### src/rtl/seq_detect_pkg.sv
// Shared types and helpers for the programmable sequence detector.
package seq_detect_pkg;

  typedef enum logic [1:0] {
    StIdle,
    StScan,
    StDone
  } state_e;

  // Width needed to hold a pattern length of 0..max_len.
  function automatic int unsigned len_width(input int unsigned max_len);
    return $clog2(max_len + 1);
  endfunction

endpackage

### src/rtl/seq_detect_ctrl_if.sv
// Host-side bus of the sequence detector controller: config, control, bit stream, status.
interface seq_detect_ctrl_if
  import seq_detect_pkg::*;
#(
  parameter int unsigned MAX_LEN = 8,
  parameter int unsigned CNT_W   = 8
) ();

  localparam int unsigned LEN_W = len_width(MAX_LEN);

  logic               cfg_valid;
  logic [MAX_LEN-1:0] cfg_pattern;
  logic [LEN_W-1:0]   cfg_len;
  logic               cfg_overlap;
  logic [CNT_W-1:0]   cfg_target;
  logic               cfg_ready;
  logic               cfg_err;
  logic               start;
  logic               abort;
  logic               bit_valid;
  logic               bit_in;
  logic               det_pulse;
  logic [CNT_W-1:0]   match_cnt;
  logic               busy;
  logic               done;

  // Host side.
  modport master (
    output cfg_valid, cfg_pattern, cfg_len, cfg_overlap, cfg_target,
    output start, abort, bit_valid, bit_in,
    input  cfg_ready, cfg_err, det_pulse, match_cnt, busy, done
  );

  // Controller side.
  modport slave (
    input  cfg_valid, cfg_pattern, cfg_len, cfg_overlap, cfg_target,
    input  start, abort, bit_valid, bit_in,
    output cfg_ready, cfg_err, det_pulse, match_cnt, busy, done
  );

endinterface

### src/rtl/seq_detect_ctrl_pattern_matcher.sv
// Shift-history pattern matcher: keeps the last MAX_LEN bits and how many are valid,
// and flags a combinational match of the low len bits against the pattern.
module pattern_matcher
  import seq_detect_pkg::*;
#(
  parameter int unsigned MAX_LEN = 8,
  parameter int unsigned LEN_W   = len_width(MAX_LEN)
) (
  input  logic               clk,
  input  logic               rst,
  input  logic               clear_i,
  input  logic               enable_i,
  input  logic               bit_i,
  input  logic [MAX_LEN-1:0] pattern_i,
  input  logic [LEN_W-1:0]   len_i,
  input  logic               overlap_i,
  output logic               match_o
);

  logic [MAX_LEN-1:0] hist_q;
  logic [LEN_W-1:0]   fill_q;
  logic [MAX_LEN-1:0] hist_n;
  logic [LEN_W-1:0]   fill_n;
  logic [MAX_LEN-1:0] mask;

  // Candidate history/fill if the current bit is consumed, and the compare mask.
  always_comb begin
    hist_n = {hist_q[MAX_LEN-2:0], bit_i};
    fill_n = (fill_q == LEN_W'(MAX_LEN)) ? fill_q : fill_q + LEN_W'(1);
    mask   = '0;
    for (int unsigned i = 0; i < MAX_LEN; i++) begin
      mask[i] = (LEN_W'(i) < len_i);
    end
    match_o = enable_i && (fill_n >= len_i) && (((hist_n ^ pattern_i) & mask) == '0);
  end

  // History is frozen unless enabled; non-overlap mode restarts the fill after a hit.
  always_ff @(posedge clk) begin
    if (rst) begin
      hist_q <= '0;
      fill_q <= '0;
    end else if (clear_i) begin
      fill_q <= '0;
    end else if (enable_i) begin
      hist_q <= hist_n;
      fill_q <= (match_o && !overlap_i) ? '0 : fill_n;
    end
  end

endmodule

### src/rtl/seq_detect_ctrl.sv
// Sequence detector controller: config registers, IDLE/SCAN/DONE FSM, match counter
// and registered status pulses around a shared pattern matcher.
module seq_detect_ctrl
  import seq_detect_pkg::*;
#(
  parameter int unsigned MAX_LEN = 8,
  parameter int unsigned CNT_W   = 8
) (
  input  logic           clk,
  input  logic           rst,
  seq_detect_ctrl_if.slave bus
);

  localparam int unsigned LEN_W = len_width(MAX_LEN);

  state_e             state_q;
  logic [MAX_LEN-1:0] pattern_q;
  logic [LEN_W-1:0]   len_q;
  logic               overlap_q;
  logic [CNT_W-1:0]   target_q;
  logic               loaded_q;
  logic [CNT_W-1:0]   match_cnt_q;
  logic               det_pulse_q;
  logic               done_q;
  logic               cfg_err_q;

  logic               cfg_ok;
  logic               cfg_take;
  logic               start_ok;
  logic               scan_en;
  logic               match;
  logic [CNT_W-1:0]   cnt_inc;

  // Config acceptance, start qualification and saturating count increment.
  always_comb begin
    cfg_ok   = (bus.cfg_len != '0) && (bus.cfg_len <= LEN_W'(MAX_LEN));
    cfg_take = (state_q == StIdle) && bus.cfg_valid && cfg_ok;
    // A config landing with start in the same cycle arms the scan by itself.
    start_ok = (state_q == StIdle) && bus.start && (loaded_q || cfg_take);
    // Abort suppresses the match so it never counts.
    scan_en  = (state_q == StScan) && bus.bit_valid && !bus.abort;
    cnt_inc  = (match_cnt_q == '1) ? match_cnt_q : match_cnt_q + CNT_W'(1);
  end

  pattern_matcher #(
    .MAX_LEN (MAX_LEN),
    .LEN_W   (LEN_W)
  ) u_matcher (
    .clk       (clk),
    .rst       (rst),
    .clear_i   (start_ok),
    .enable_i  (scan_en),
    .bit_i     (bus.bit_in),
    .pattern_i (pattern_q),
    .len_i     (len_q),
    .overlap_i (overlap_q),
    .match_o   (match)
  );

  // Controller FSM with config latching, counting and registered pulse outputs.
  always_ff @(posedge clk) begin
    if (rst) begin
      state_q     <= StIdle;
      pattern_q   <= '0;
      len_q       <= '0;
      overlap_q   <= 1'b0;
      target_q    <= '0;
      loaded_q    <= 1'b0;
      match_cnt_q <= '0;
      det_pulse_q <= 1'b0;
      done_q      <= 1'b0;
      cfg_err_q   <= 1'b0;
    end else begin
      det_pulse_q <= 1'b0;
      done_q      <= 1'b0;
      cfg_err_q   <= 1'b0;
      unique case (state_q)
        StIdle: begin
          if (bus.cfg_valid) begin
            if (cfg_ok) begin
              pattern_q <= bus.cfg_pattern;
              len_q     <= bus.cfg_len;
              overlap_q <= bus.cfg_overlap;
              target_q  <= bus.cfg_target;
              loaded_q  <= 1'b1;
            end else begin
              cfg_err_q <= 1'b1;
            end
          end
          if (start_ok) begin
            state_q     <= StScan;
            match_cnt_q <= '0;
          end
        end
        StScan: begin
          if (bus.abort) begin
            state_q <= StIdle;
          end else if (match) begin
            det_pulse_q <= 1'b1;
            match_cnt_q <= cnt_inc;
            if ((target_q != '0) && (cnt_inc == target_q)) begin
              done_q  <= 1'b1;
              state_q <= StDone;
            end
          end
        end
        StDone: begin
          state_q <= StIdle;
        end
        default: begin
          state_q <= StIdle;
        end
      endcase
    end
  end

  assign bus.cfg_ready = (state_q == StIdle);
  assign bus.busy      = (state_q == StScan);
  assign bus.cfg_err   = cfg_err_q;
  assign bus.det_pulse = det_pulse_q;
  assign bus.match_cnt = match_cnt_q;
  assign bus.done      = done_q;

endmodule

### src/flat_wrapper.sv
// flat-port wrapper written by rule: the top's interface ports become plain ports
module seq_detect_ctrl_flat import seq_detect_pkg::*;
#(
  parameter int unsigned MAX_LEN = 8,
  parameter int unsigned CNT_W   = 8
)
  (clk, rst, bus_cfg_valid, bus_cfg_pattern, bus_cfg_len, bus_cfg_overlap, bus_cfg_target, bus_start, bus_abort, bus_bit_valid, bus_bit_in, bus_cfg_ready, bus_cfg_err, bus_det_pulse, bus_match_cnt, bus_busy, bus_done);
  seq_detect_ctrl_if #(.MAX_LEN(MAX_LEN), .CNT_W(CNT_W)) bus_i ();
  input  logic clk;
  input  logic rst;
  input wire logic [$bits(bus_i.cfg_valid)-1:0] bus_cfg_valid;
  input wire logic [$bits(bus_i.cfg_pattern)-1:0] bus_cfg_pattern;
  input wire logic [$bits(bus_i.cfg_len)-1:0] bus_cfg_len;
  input wire logic [$bits(bus_i.cfg_overlap)-1:0] bus_cfg_overlap;
  input wire logic [$bits(bus_i.cfg_target)-1:0] bus_cfg_target;
  input wire logic [$bits(bus_i.start)-1:0] bus_start;
  input wire logic [$bits(bus_i.abort)-1:0] bus_abort;
  input wire logic [$bits(bus_i.bit_valid)-1:0] bus_bit_valid;
  input wire logic [$bits(bus_i.bit_in)-1:0] bus_bit_in;
  output wire logic [$bits(bus_i.cfg_ready)-1:0] bus_cfg_ready;
  output wire logic [$bits(bus_i.cfg_err)-1:0] bus_cfg_err;
  output wire logic [$bits(bus_i.det_pulse)-1:0] bus_det_pulse;
  output wire logic [$bits(bus_i.match_cnt)-1:0] bus_match_cnt;
  output wire logic [$bits(bus_i.busy)-1:0] bus_busy;
  output wire logic [$bits(bus_i.done)-1:0] bus_done;
  assign bus_i.cfg_valid = bus_cfg_valid;
  assign bus_i.cfg_pattern = bus_cfg_pattern;
  assign bus_i.cfg_len = bus_cfg_len;
  assign bus_i.cfg_overlap = bus_cfg_overlap;
  assign bus_i.cfg_target = bus_cfg_target;
  assign bus_i.start = bus_start;
  assign bus_i.abort = bus_abort;
  assign bus_i.bit_valid = bus_bit_valid;
  assign bus_i.bit_in = bus_bit_in;
  assign bus_cfg_ready = bus_i.cfg_ready;
  assign bus_cfg_err = bus_i.cfg_err;
  assign bus_det_pulse = bus_i.det_pulse;
  assign bus_match_cnt = bus_i.match_cnt;
  assign bus_busy = bus_i.busy;
  assign bus_done = bus_i.done;
  seq_detect_ctrl #(.MAX_LEN(MAX_LEN), .CNT_W(CNT_W)) u_core (.clk(clk), .rst(rst), .bus(bus_i));
endmodule
### config.mk
export PLATFORM = asap7
export DESIGN_NAME = seq_detect_ctrl_flat
export DESIGN_NICKNAME = d
export VERILOG_FILES = /design/src/rtl/seq_detect_pkg.sv /design/src/rtl/seq_detect_ctrl_if.sv /design/src/rtl/seq_detect_ctrl_pattern_matcher.sv /design/src/rtl/seq_detect_ctrl.sv /design/src/flat_wrapper.sv
export SDC_FILE = /design/constraint.sdc
export NUM_CORES = 1
export LEC_CHECK = 0
export BUFFER_PORTS_ARGS = -buffer_cell BUFx2_ASAP7_75t_R
export CORE_MARGIN = 1
export CORE_UTILIZATION = 45
export CORNER = BC
export CTS_CLUSTER_DIAMETER = 8
export DETAILED_ROUTE_END_ITERATION = 16
export PLACE_DENSITY = 0.7
export SETUP_SLACK_MARGIN = 50.0
export SLEW_MARGIN = 15
export SYNTH_ARGS = -nofsm -noshare
export SYNTH_HDL_FRONTEND = slang
export SYNTH_SLANG_ARGS = --single-unit
export TNS_END_PERCENT = 1
### constraint.sdc
# times in ps, capacitances in fF
create_clock -name clk -period 260 [get_ports clk]
set_clock_uncertainty 15 [all_clocks]
set_input_delay 65 -clock clk [delete_from_list [all_inputs] [get_ports clk]]
set_output_delay 65 -clock clk [all_outputs]
set_load 2 [all_outputs]
# Yosys cells after proc, flatten, opt, wreduce, memory -nomap -nowiden
# Cells that the tools add are included.
[totals]
regBits = 46
latchBits = 0
ramBits = 0
romBits = 0
n_memories = 0
[classes]
n_addsub = 2
multipliers = 0
div = 0
magnitude_cmp = 10
n_eq_ne = 9
shifts = 0
mux = 15
n_bitwise = 7
n_reduce_logical = 27
[ops]
columns = ["op", "n"]
rows = [
  ["8-bit 2-to-1 mux", 4],
  ["3-bit by 4-bit < comparator with 1-bit output (first input constant)", 4],
  ["8-bit one-hot mux with 2 select lines", 1],
  ["1-bit logical AND", 11],
  ["8-bit by 1-bit adder with 8-bit output (second input constant)", 1],
  ["8-bit bitwise AND", 1],
  ["8-bit equality test", 1],
  ["8-bit equality test (second input constant)", 1],
  ["8-bit logical NOT", 1],
  ["1-bit by 4-bit < comparator with 1-bit output (first input constant)", 2],
  ["2-bit by 4-bit < comparator with 1-bit output (first input constant)", 2],
  ["2-bit 2-to-1 mux", 4],
  ["4-bit 2-to-1 mux", 2],
  ["8-bit nonzero test", 1],
  ["8-bit XOR", 1],
  ["3-bit by 2-bit != test with 1-bit output (second input constant)", 2],
  ["3-bit AND reduction", 2],
  ["3-bit OR reduction", 2],
  ["1-bit NOT", 5],
  ["4-bit by 1-bit adder with 4-bit output (second input constant)", 1],
  ["4-bit equality test (second input constant)", 1],
  ["4-bit >= comparator", 1],
  ["4-bit <= comparator (second input constant)", 1],
  ["2-bit by 1-bit != test with 1-bit output (second input constant)", 2],
  ["other kinds (13)", 16],
]

# Depth between registers and ports, before layout
# Gate-level depths: netlist of run 1.
[depth]
ltp_word = 8
depth_mapped = 8
mapped_depth_nobuf = 7

# Hierarchy
# From an unflattened synthesis of run 1, not the netlist that was laid out.
[hier_totals]
hier_cells = 335
hier_area_um2 = 41.014
[modules_own_cells]
columns = ["module", "instances", "cells_each", "area_per_inst_um2"]
rows = [
  ["seq_detect_ctrl", 1, 238, 29.131],
  ["pattern_matcher", 1, 97, 11.883],
]

# Least setup slack after synthesis of run 1
# No wires, ideal clock.
[synth_path]
kind = "register to register"
from = "register u_core.match_cnt_q[0], in the netlist u_core.bus.match_cnt[0]"
to = "register u_core.done_q, in the netlist u_core.bus.done"
arrival_time_ps = 220.0
t_required_ps = 230.0
slack_ps = 10.0
stages_incl_launch_ff = 9
n_path_buf = 1
period_less_slack_ps = 250.0
path_cell_list = "DFFHQNx1 BUFx6f OR5x1 OR3x2 AND2x2 XNOR2x2 AND4x1 AND4x2 AND2x2"
[synth_via]
elab_chain_cells = 5
word_cells_on_any_way = 6
cone_classes = "1 x add/sub; 2 x eq/ne; 2 x mux; 1 x reduce/logical"
[synth_rtl]
columns = ["item", "line_no", "text"]
rows = [
  ["start: declaration", "seq_detect_ctrl.sv:22", "logic [CNT_W-1:0] match_cnt_q;"],
  ["start signal: assignment", "seq_detect_ctrl.sv:100", "match_cnt_q <= cnt_inc;"],
  ["8-bit by 1-bit adder with 8-bit output / 8-bit equality test (equally long branches)", "seq_detect_ctrl.sv:42", "cnt_inc = (match_cnt_q == '1) ? match_cnt_q : match_cnt_q + CNT_W'(1);"],
  ["8-bit 2-to-1 mux *", "seq_detect_ctrl.sv:42", ""],
  ["8-bit equality test *", "seq_detect_ctrl.sv:101", "if ((target_q != '0) && (cnt_inc == target_q)) begin"],
  ["1-bit logical AND *", "seq_detect_ctrl.sv:101", ""],
  ["1-bit 2-to-1 mux *", "seq_detect_ctrl.sv:101", ""],
  ["end signal: assignment", "seq_detect_ctrl.sv:71", "done_q <= 1'b0;"],
  ["end signal: assignment", "seq_detect_ctrl.sv:75", "done_q <= 1'b0;"],
  ["end signal: assignment", "seq_detect_ctrl.sv:102", "done_q <= 1'b1;"],
  ["end: declaration", "seq_detect_ctrl.sv:24", "logic done_q;"],
]
# Mark *: on every way between the ends. The rest lies on a longest branch, timed or not.
# A chain may end at the register's enable or synchronous reset.

# Worst setup path after layout of run 1
[layout_path]
from = "register u_core.match_cnt_q[2], in the netlist u_core.bus.match_cnt[2]"
to = "register u_core.state_q[1]"
[layout_via]
elab_chain_cells = 6
word_cells_on_any_way = 7
cone_classes = "1 x add/sub; 3 x eq/ne; 1 x mux; 2 x reduce/logical"
[layout_rtl]
columns = ["item", "line_no", "text"]
rows = [
  ["8-bit by 1-bit adder with 8-bit output / 8-bit equality test (equally long branches)", "seq_detect_ctrl.sv:42", ""],
  ["8-bit 2-to-1 mux *", "seq_detect_ctrl.sv:42", ""],
  ["8-bit equality test *", "seq_detect_ctrl.sv:101", ""],
  ["1-bit logical AND *", "seq_detect_ctrl.sv:101", ""],
  ["3-bit by 2-bit != test with 1-bit output (no source line) *", "n/a", ""],
  ["3-bit AND reduction (no source line) *", "n/a", ""],
  ["end signal: assignment", "seq_detect_ctrl.sv:103", "state_q <= StDone;"],
  ["end signal: assignment", "seq_detect_ctrl.sv:108", "state_q <= StIdle;"],
  ["end signal: assignment", "seq_detect_ctrl.sv:111", "state_q <= StIdle;"],
  ["end: declaration", "seq_detect_ctrl.sv:16", "state_e state_q;"],
]
# Marks and branches as above.

==> results.json, run 1 <==
{
  "final.setup.tns_ps": 0,
  "min-delay-start": "rst",
  "dominantRegCellSynth": "DFFHQNx1",
  "crit-reg2reg-launch": "u_core.bus.match_cnt[2]",
  "drc": 0,
  "port_buffers": 40,
  "timing.hold.worst_endpoint": "u_core.loaded_q",
  "dpl.hpwl_um": 500,
  "gr-usage-all-layers": 0.0707,
  "asyncSetResetFlopFracSynth": 0,
  "die-height_um": 10.9,
  "layout-drive-gt1-share": 0.504,
  "number_of_buffers_added_by_the_clock_tree_synthesis_step": 5,
  "dr_vias_cell": 6.49,
  "sequential_cell_area_sq_um": 13.4,
  "max_clock_freq_mhz": 4130,
  "topRoutingLayerUsed": "M5",
  "slew_violations": 0,
  "max-vdd-ir-drop_v": 0.00395,
  "first_global_vias": 2399,
  "dr_wl_m4_um": 66,
  "initial_utilization": 0.466,
  "postRouteWirelength_um": 675,
  "floorplan.io_pins": 41,
  "total_leakage_power_nw": 30.7,
  "count_of_distinct_cell_types_in_the_synthesized_netlist": 35,
  "wire_length_of_the_first_global_routing_pass_um": 1110,
  "grt-ovfl-total": 0,
  "cts_sinks": 46,
  "power.density_cell_area_nw_per_um2": 13400,
  "pin_slew_with_the_least_headroom_to_its_limit_ps": 50.0,
  "r2r-end": "u_core.state_q[1]",
  "timing.slew.headroom": 0.844,
  "final_nets": 362,
  "worst_setup_path_start_kind": "register",
  "routedWlPerCell_um": 1.69,
  "syn-cell-area_sq_um": 35.4,
  "finalSetupViolations": 0,
  "synth_comb_area_leader": "compound AO/OA/AOI/OAI gates",
  "seq_area_frac_synth": 0.378,
  "layout.filler_cells": 403,
  "cts-htree-levels": 2,
  "synthesis.instances": 269,
  "grt_max_degree": 29,
  "chipWidth_um": 10.9,
  "cts-root-buf": "BUFx2",
  "synth_simple_gate_area_frac": 0.201,
  "cts.path.max_buffers": 2,
  "m2_length_um": 288,
  "criticalPathCategory": "reg2reg",
  "vias": 2591,
  "dr_wl_m3_um": 306,
  "remaining_number_of_nets_flagged_by_the_antenna_check_after_routing": 0,
  "setup.reg_to_reg.worst_slack_ps": 18,
  "final_cell_mix": "46 x BUFx2, 45 x DFFHQNx1, 32 x OA211x2",
  "worst_ep_arrival_time_ps": 260,
  "min_delay_path_depth": 2,
  "synthesis.area_per_instance_sq_um": 0.132,
  "layout.cells.most_common": "BUFx2",
  "drt_iter0_markers": 76,
  "worst-endpoint-required_ps": 278,
  "final_hold_viol_count": 0,
  "synth-compound-area-share": 0.261,
  "run_status": "finished clean",
  "worst_setup_path_end_kind": "register",
  "tritoncts": "done",
  "yosys.area_share.xor_xnor": 0.0905,
  "gp_congestion": 0.584,
  "timing.max_cap.violations": 0,
  "worst_hold_path_type": "in2reg",
  "placement_row_count": 32,
  "design_power_total_mw": 0.578,
  "cts.reportedPaths.clkPinSlew_ps": 32,
  "insertion_delay_ps": 41,
  "yosys_register_bits": 46,
  "grt_setup_unrepaired": "yes",
  "critical_path_peak_fanout": 4,
  "reg2regPathDepth": 8,
  "syn2layout_area_growth_pct": 21.4,
  "drt-pass1-iter-count": 4,
  "synth_fa_ha_area_frac": 0,
  "finalCritPeriodShare": 0.932,
  "core_area_sq_um": 76.0,
  "antenna-diode-count": 0,
  "area_of_combinational_cells_with_multiple_inputs_sq_um": 19.6,
  "layout_min_cycle_time_ps": 242,
  "design.die.area_sq_um": 118,
  "mappedNetlistNets": 297,
  "yosysWarningCount": 1
}
==> registers in the layout, summed over array words and instances (netlist names) <==
| name | flops |
|---|---|
| u_core.state_q | 2 |
| u_core.loaded_q | 1 |
| u_core.target_q | 8 |
| u_core.u_matcher.fill_q | 4 |
| u_core.pattern_q | 8 |
| u_core.len_q | 4 |
| u_core.overlap_q | 1 |
| u_core.u_matcher.hist_q | 7 |
| u_core.bus.cfg_err | 1 |
| u_core.bus.done | 1 |
| u_core.bus.match_cnt | 8 |
| u_core.bus.det_pulse | 1 |
==> cell type report <==
cell class	count	area share
multi-input combinational	178	0.456
inverter	32	0.0329
sequential	46	0.312
tap	64	0.0434
clock buffer	7	0.0203
timing repair buffer	71	0.134
clock inverter	1	0.00169
==> worst max-delay path by stage <==
stage                                        from                       to  depth (start not counted)
after floorplan           u_core.bus.match_cnt[0]          u_core.bus.done                          8
after global placement             bus_cfg_len[2]  u_core.bus.match_cnt[5]                          8
after detailed placement           bus_cfg_len[2]  u_core.bus.match_cnt[5]                          8
after CTS                 u_core.bus.match_cnt[3]        u_core.state_q[1]                          7
after global routing      u_core.bus.match_cnt[2]        u_core.state_q[1]                          7
final                     u_core.bus.match_cnt[2]        u_core.state_q[1]                          8
==> worst max-delay path, cell delays in order, from the launching register on <==
cell      delay (ps)
DFFHQNx1          44
OR5x1             43
OR3x2             30
BUFx3             17
OAI21x1            9
AO21x1            14
AO32x1            17
AND4x2            29
AND2x2            16
==> per-layer routing <==
layer | track usage | vias up
M7 | 0 | -
M6 | 0 | 0
M5 | 0.0181 | 0
M4 | 0.0227 | 19
M3 | 0.131 | 163
M2 | 0.174 | 1339
M1 | - | 1070
==> synthesized netlist by cell type (2+ instances only) <==
master / number / area, sq um
DFFHQNx1: 46 / 13.4
OA211x2: 32 / 3.73
INVx1: 31 / 1.36
NAND2x1: 23 / 2.01
AO21x1: 16 / 1.40
XNOR2x2: 13 / 2.08
OA21x2: 12 / 1.22
AND2x2: 10 / 0.875
BUFx2: 10 / 0.729
NOR2x1: 10 / 0.875
AND3x1: 9 / 0.787
AO32x1: 9 / 1.05
XOR2x2: 7 / 1.12
OR3x1: 6 / 0.525
AOI21x1: 4 / 0.467
OAI21x1: 4 / 0.467
OR2x2: 3 / 0.262
OR4x1: 3 / 0.306
AND4x1: 2 / 0.204
AO22x1: 2 / 0.262
BUFx3: 2 / 0.175
OA22x2: 2 / 0.292
==> where the power goes <==
part           total, mW  switching [mW]  internal [mW]  leakage, nW
Clock              0.174          0.0898         0.0846        0.766
Sequential         0.296          0.0126          0.284         7.57
Combinational      0.107          0.0454         0.0613         22.4
Total              0.578           0.148          0.430         30.7
==> cells by family (layout without fill, tap and decap cells) <==
logic type	Yosys count	count (layout)
flip-flops	46	46
AND/OR/NAND/NOR	75	75
XOR/XNOR	20	20
buffers and inverters	45	111
AO/OA/AOI/OAI	83	83
==> through the flow <==
stage / setup slack (ps) / util / std cells / hold WS (ps) / area [sq um]
after global routing: 13.2 / 0.566 / 399 / 16.8 / 43.0
after floorplan: 10.0 / - / 269 / 20.0 / 35.4
final: 17.8 / 0.566 / 399 / 19.3 / 43.0
after CTS: 21.9 / 0.564 / 398 / 18.5 / 42.9
after detailed placement: 2.07 / 0.538 / 379 / 21.7 / 40.9
after global placement: 3.47 / 0.538 / 379 / 21.5 / 40.9
==> what timing repair did <==
action                                  in CTS  in global routing
hold endpoints to repair                     0                  0
gates resized for setup                      1                  1
hold buffers                                 0                  0
pin swaps                                    5                  4
setup buffers                               11                  1
endpoints found under the setup margin      23                 26
Note: power is estimated with default switching activity, not from simulation.
==> inputs of run 2 (changes only) <==
Settings changed: CORE_MARGIN 1 to 2, CTS_BUF_LIST set to BUFx8_ASAP7_75t_R BUFx16f_ASAP7_75t_R, GPL_TIMING_DRIVEN set to 0.
==> results.json, run 2 (synthesized netlist as in run 1, its figures left out) <==
{
  "fin_cells": 387,
  "cts.reportedPaths.clkPinSlew_ps": 14,
  "switching_share": 0.251,
  "core_area_sq_um": 76.0,
  "max_clock_freq_mhz": 4120,
  "grt-ovfl-total": 0,
  "worst_hold_path_type": "reg2reg",
  "first_global_vias": 2385,
  "remaining_number_of_nets_flagged_by_the_antenna_check_after_routing": 0,
  "gr-usage-all-layers": 0.0519,
  "antenna-diode-count": 0,
  "power.density_cell_area_nw_per_um2": 14400,
  "pre_cts_ws_ps": -16.9,
  "slew_violations": 0,
  "clk_network_pwr_share": 0.335,
  "worst_setup_path_end_kind": "register",
  "design.die.area_sq_um": 166,
  "die-height_um": 12.9,
  "cts_sinks": 46,
  "dr_vias_cell": 6.48,
  "run_status": "finished clean",
  "cts.path.max_buffers": 2,
  "combPwrFrac": 0.177,
  "floorplan.io_pins": 41,
  "grt_setup_unrepaired": "yes",
  "routedWlPerCell_um": 1.82,
  "initial_utilization": 0.466,
  "dpl.hpwl_um": 549,
  "wire_length_of_the_first_global_routing_pass_um": 1130,
  "cts-root-buf": "BUFx8",
  "timing.slew.headroom": 0.796,
  "pin_slew_with_the_least_headroom_to_its_limit_ps": 65.4,
  "number_of_buffers_added_by_the_clock_tree_synthesis_step": 5,
  "worst_setup_path_start_kind": "register",
  "total_leakage_power_nw": 28.8,
  "finalSetupViolations": 0,
  "holdBufCountCts": 0,
  "layout.filler_cells": 407,
  "port_buffers": 40,
  "power_report.internal_total_mw": 0.454,
  "layout_min_cycle_time_ps": 243,
  "cts-htree-levels": 2,
  "timing.max_cap.violations": 0,
  "worst-endpoint-required_ps": 280,
  "final_nets": 350,
  "placement_row_count": 32,
  "switchingPower_mw": 0.153,
  "drt_iter0_markers": 113,
  "drc": 0,
  "postRouteWirelength_um": 706,
  "grt_max_degree": 15,
  "max-vdd-ir-drop_v": 0.00507,
  "finalCritPeriodShare": 0.934,
  "vias": 2508,
  "pwr-share-seq": 0.488,
  "worst_ep_arrival_time_ps": 263,
  "final_cell_mix": "50 x BUFx2, 46 x DFFHQNx1, 32 x OA211x2",
  "insertion_delay_ps": 38,
  "chipWidth_um": 12.9,
  "gp_congestion": 0.571,
  "critical_path_peak_fanout": 9,
  "drt-pass1-iter-count": 4,
  "final_hold_viol_count": 0,
  "hold_ws_ps": 21.4,
  "tritoncts": "done",
  "place_inst": 373,
  "layout.cells.most_common": "BUFx2",
  "syn2layout_area_growth_pct": 18.9,
  "criticalPathCategory": "reg2reg",
  "layout-drive-gt1-share": 0.486,
  "setup_slack_ps": 17.1
}
[run 2: cell count changes in the layout (fill, tap and decap cells not counted), sizes merged]
cell / change
BUF: -13
INV: +1
[run 2: layout make-up]
class / count / area (sq um) / area share
Multi-Input combinational cell: 178 / 19.7 / 0.467
Sequential cell: 46 / 13.4 / 0.318
Timing Repair Buffer: 46 / 3.44 / 0.0817
Tap cell: 64 / 1.87 / 0.0443
Inverter: 32 / 1.41 / 0.0336
Buffer: 13 / 1.11 / 0.0263
Clock buffer: 6 / 1.05 / 0.0249
Clock inverter: 2 / 0.146 / 0.00346
[run 2: timing repair]
item                       4_1_cts  5_1_grt
pin swaps                        5        4
cloned                           0        0
resized for setup                1        3
setup endpoints to repair       35       38
setup buffers                    4        2
[run 2: path summary, 6_finish.rpt]
kind / cells past startpoint / end / slack, ps / start
worst min register to register: 1 / u_core.loaded_q / 21 / u_core.loaded_q
worst min-delay path: 1 / u_core.loaded_q / 21 / u_core.loaded_q
worst max register to register: 8 / u_core.bus.match_cnt[1] / 17 / u_core.u_matcher.fill_q[1]
worst max-delay path: 8 / u_core.bus.match_cnt[1] / 17 / u_core.u_matcher.fill_q[1]
[run 2: through the flow]
stage	cell area, sq um	power [mW]	util	TNS, ps
floorplan	35.4	0.391	-	0
global route	42.1	0.621	0.554	0
finish	42.1	0.607	0.554	0
detailed placement	40.2	0.412	0.529	-158
CTS	41.8	0.608	0.549	0
global placement	40.2	0.412	0.529	-136
[run 2: worst max-delay path, stage by stage (launching register included)]
cell and delay, ps:
DFFHQNx1 38, BUFx6f 17, OR3x1 23, XOR2x2 28, OA21x2 17, AND5x2 35, NAND2x2 14, AO21x2 25
AO32x1 23
[run 2: power by group through the flow]
stage	combinational [mW]	sequential, mW	clock, mW
floorplan	0.0867	0.304	0
global placement	0.106	0.305	0
detailed placement	0.106	0.305	0
CTS	0.107	0.297	0.204
global route	0.113	0.297	0.211
finish	0.108	0.296	0.203
[run 2: routing by layer]
| layer | wire [um] | track usage | up-vias |
|---|---|---|---|
| M7 | 0 | 0 | - |
| M6 | 0 | 0 | 0 |
| M5 | 24 | 0.0170 | 0 |
| M4 | 78 | 0.0212 | 18 |
| M3 | 295 | 0.0885 | 135 |
| M2 | 307 | 0.129 | 1309 |
| M1 | - | - | 1046 |
==> inputs of run 3 (changes only) <==
Settings changed: BUFFER_PORTS_ARGS -buffer_cell BUFx2_ASAP7_75t_R to unset, CORE_MARGIN 2 to unset, DONT_BUFFER_PORTS set to 1, GPL_TIMING_DRIVEN 0 to unset, PLACE_DENSITY 0.7 to 0.65.
==> results.json, run 3 (synthesized netlist as in run 1, its figures left out) <==
{
  "run_status": "finished clean",
  "crit_path_cell_trace": "OR5x1 > BUFx3 > OR3x4 > OA21x2 > XOR2x2 > AND4x2 > AND2x2",
  "cpMaxStageDelayCell": "DFFHQNx1",
  "dpl_cell_area_sq_um": 38.1,
  "grt_max_degree": 28,
  "first_global_vias": 2275,
  "layout.cells.most_common": "DFFHQNx1",
  "slew_violations": 0,
  "total_leakage_power_nw": 27.9,
  "finalSetupViolations": 0,
  "core_area_sq_um": 76.0,
  "initial_utilization": 0.466,
  "worst-endpoint-required_ps": 276,
  "syn2layout_area_growth_pct": 12.2,
  "floorplan.io_pins": 41,
  "max-vdd-ir-drop_v": 0.00382,
  "critical_path_peak_fanout": 3,
  "cts.path.max_buffers": 2,
  "final_nets": 318,
  "critical_path.max_stage_delay_ps": 42,
  "worst_ep_arrival_time_ps": 251,
  "wire_length_of_the_first_global_routing_pass_um": 1130,
  "setup.reg_to_reg.worst_slack_ps": 24,
  "routedWlPerCell_um": 1.94,
  "gr-usage-all-layers": 0.0730,
  "remaining_number_of_nets_flagged_by_the_antenna_check_after_routing": 0,
  "port_buffers": 0,
  "layout-drive-gt1-share": 0.430,
  "chipWidth_um": 10.9,
  "final_hold_viol_count": 0,
  "timing.max_cap.violations": 0,
  "use_m2": 0.175,
  "pin_slew_with_the_least_headroom_to_its_limit_ps": 51.8,
  "antenna-diode-count": 0,
  "die-height_um": 10.9,
  "number_of_buffers_added_by_the_clock_tree_synthesis_step": 5,
  "dpl.hpwl_um": 521,
  "grt_util_m3": 0.129,
  "drt-pass1-iter-count": 3,
  "tritoncts": "done",
  "design_power_total_mw": 0.576,
  "final.setup.tns_ps": 0,
  "dr_vias_cell": 6.91,
  "cts_sinks": 46,
  "drt_iter0_markers": 91,
  "grt-ovfl-total": 0,
  "vias": 2452,
  "gp_congestion": 0.557,
  "placement_row_count": 32,
  "worst_setup_path_end_kind": "register",
  "criticalPathCategory": "reg2reg",
  "worst_hold_path_type": "in2reg",
  "finalCritPeriodShare": 0.906,
  "holdBufCountCts": 0,
  "cts-htree-levels": 2,
  "grt_setup_unrepaired": "yes",
  "global_route.peak_usage_layer": "M2",
  "final_design_area_no_fill_sq_um": 39.8,
  "layout_min_cycle_time_ps": 236,
  "design.die.area_sq_um": 118,
  "insertion_delay_ps": 38,
  "drc": 0,
  "cts.reportedPaths.clkPinSlew_ps": 14,
  "postRouteWirelength_um": 689,
  "power.density_cell_area_nw_per_um2": 14500,
  "worst_setup_path_start_kind": "register",
  "max_clock_freq_mhz": 4240,
  "cts-root-buf": "BUFx8",
  "final_cell_mix": "45 x DFFHQNx1, 32 x INVx1, 32 x OA211x2",
  "timing.slew.headroom": 0.838,
  "grt.m4_usage": 0.0298
}
## run 3: cell types whose count changed in the layout (fill, tap and decap cells not counted), sizes merged
cell,change
BUF,-33
INV,+1
## run 3: cell type report
type                    instances  area, sq um
fillers                       410         36.3
multi-input cells             178         19.6
flip-flops and latches         46         13.4
repair buffers                 27         2.42
well taps                      64         1.87
inverters                      32         1.43
clock buffers                   5        0.875
clock inverters                 3        0.160
## run 3: timing repair
| item | CTS | global route |
|---|---|---|
| pin swaps | 6 | 2 |
| setup buffers | 4 | 3 |
| gates resized for setup | 0 | 3 |
| endpoints found under the setup margin | 15 | 15 |
## run 3: through the flow
step           worst slack (ps)  hold WS [ps]  instances   util
2_1_floorplan              10.0          20.0        269      -
3_3_place_gp               12.5          21.0        340  0.501
3_5_place_dp               13.2          21.3        340  0.501
4_1_cts                    24.2          5.13        352  0.519
5_1_grt                    21.1          4.03        355  0.523
6_report                   24.3          4.84        355  0.523
## run 3: worst paths after layout
check | from | end | depth (start not counted)
setup reg to reg | u_core.bus.match_cnt[3] | u_core.state_q[1] | 7
hold reg to reg | u_core.loaded_q | u_core.loaded_q | 1
setup / recovery | u_core.bus.match_cnt[3] | u_core.state_q[1] | 7
hold / removal | rst | u_core.loaded_q | 1
## run 3: routing by layer
layer / routed length, um / part of all wire / vias to the layer above
M1: - / - / 982
M2: 293 / 0.43 / 1312
M3: 307 / 0.45 / 133
M4: 63 / 0.091 / 25
M5: 26 / 0.038 / 0
M6: 0 / 0 / 0
M7: 0 / 0 / -
## run 3: power breakdown
group | switching (mW) | internal (mW) | leakage, nW
combinational | 0.0422 | 0.0538 | 19.5
clock | 0.0908 | 0.0912 | 0.843
sequential | 0.0126 | 0.286 | 7.56
total | 0.146 | 0.431 | 27.9
## run 3: worst max-delay path: cells and delay by family (launching register included)
kind / cells / cell delay (ps)
DFF: 1 / 42
AOI/OAI and AO/OA: 1 / 15
and+or+nand+nor: 4 / 113
xor gates and xnor gates: 1 / 24
buffers and inverters: 1 / 18
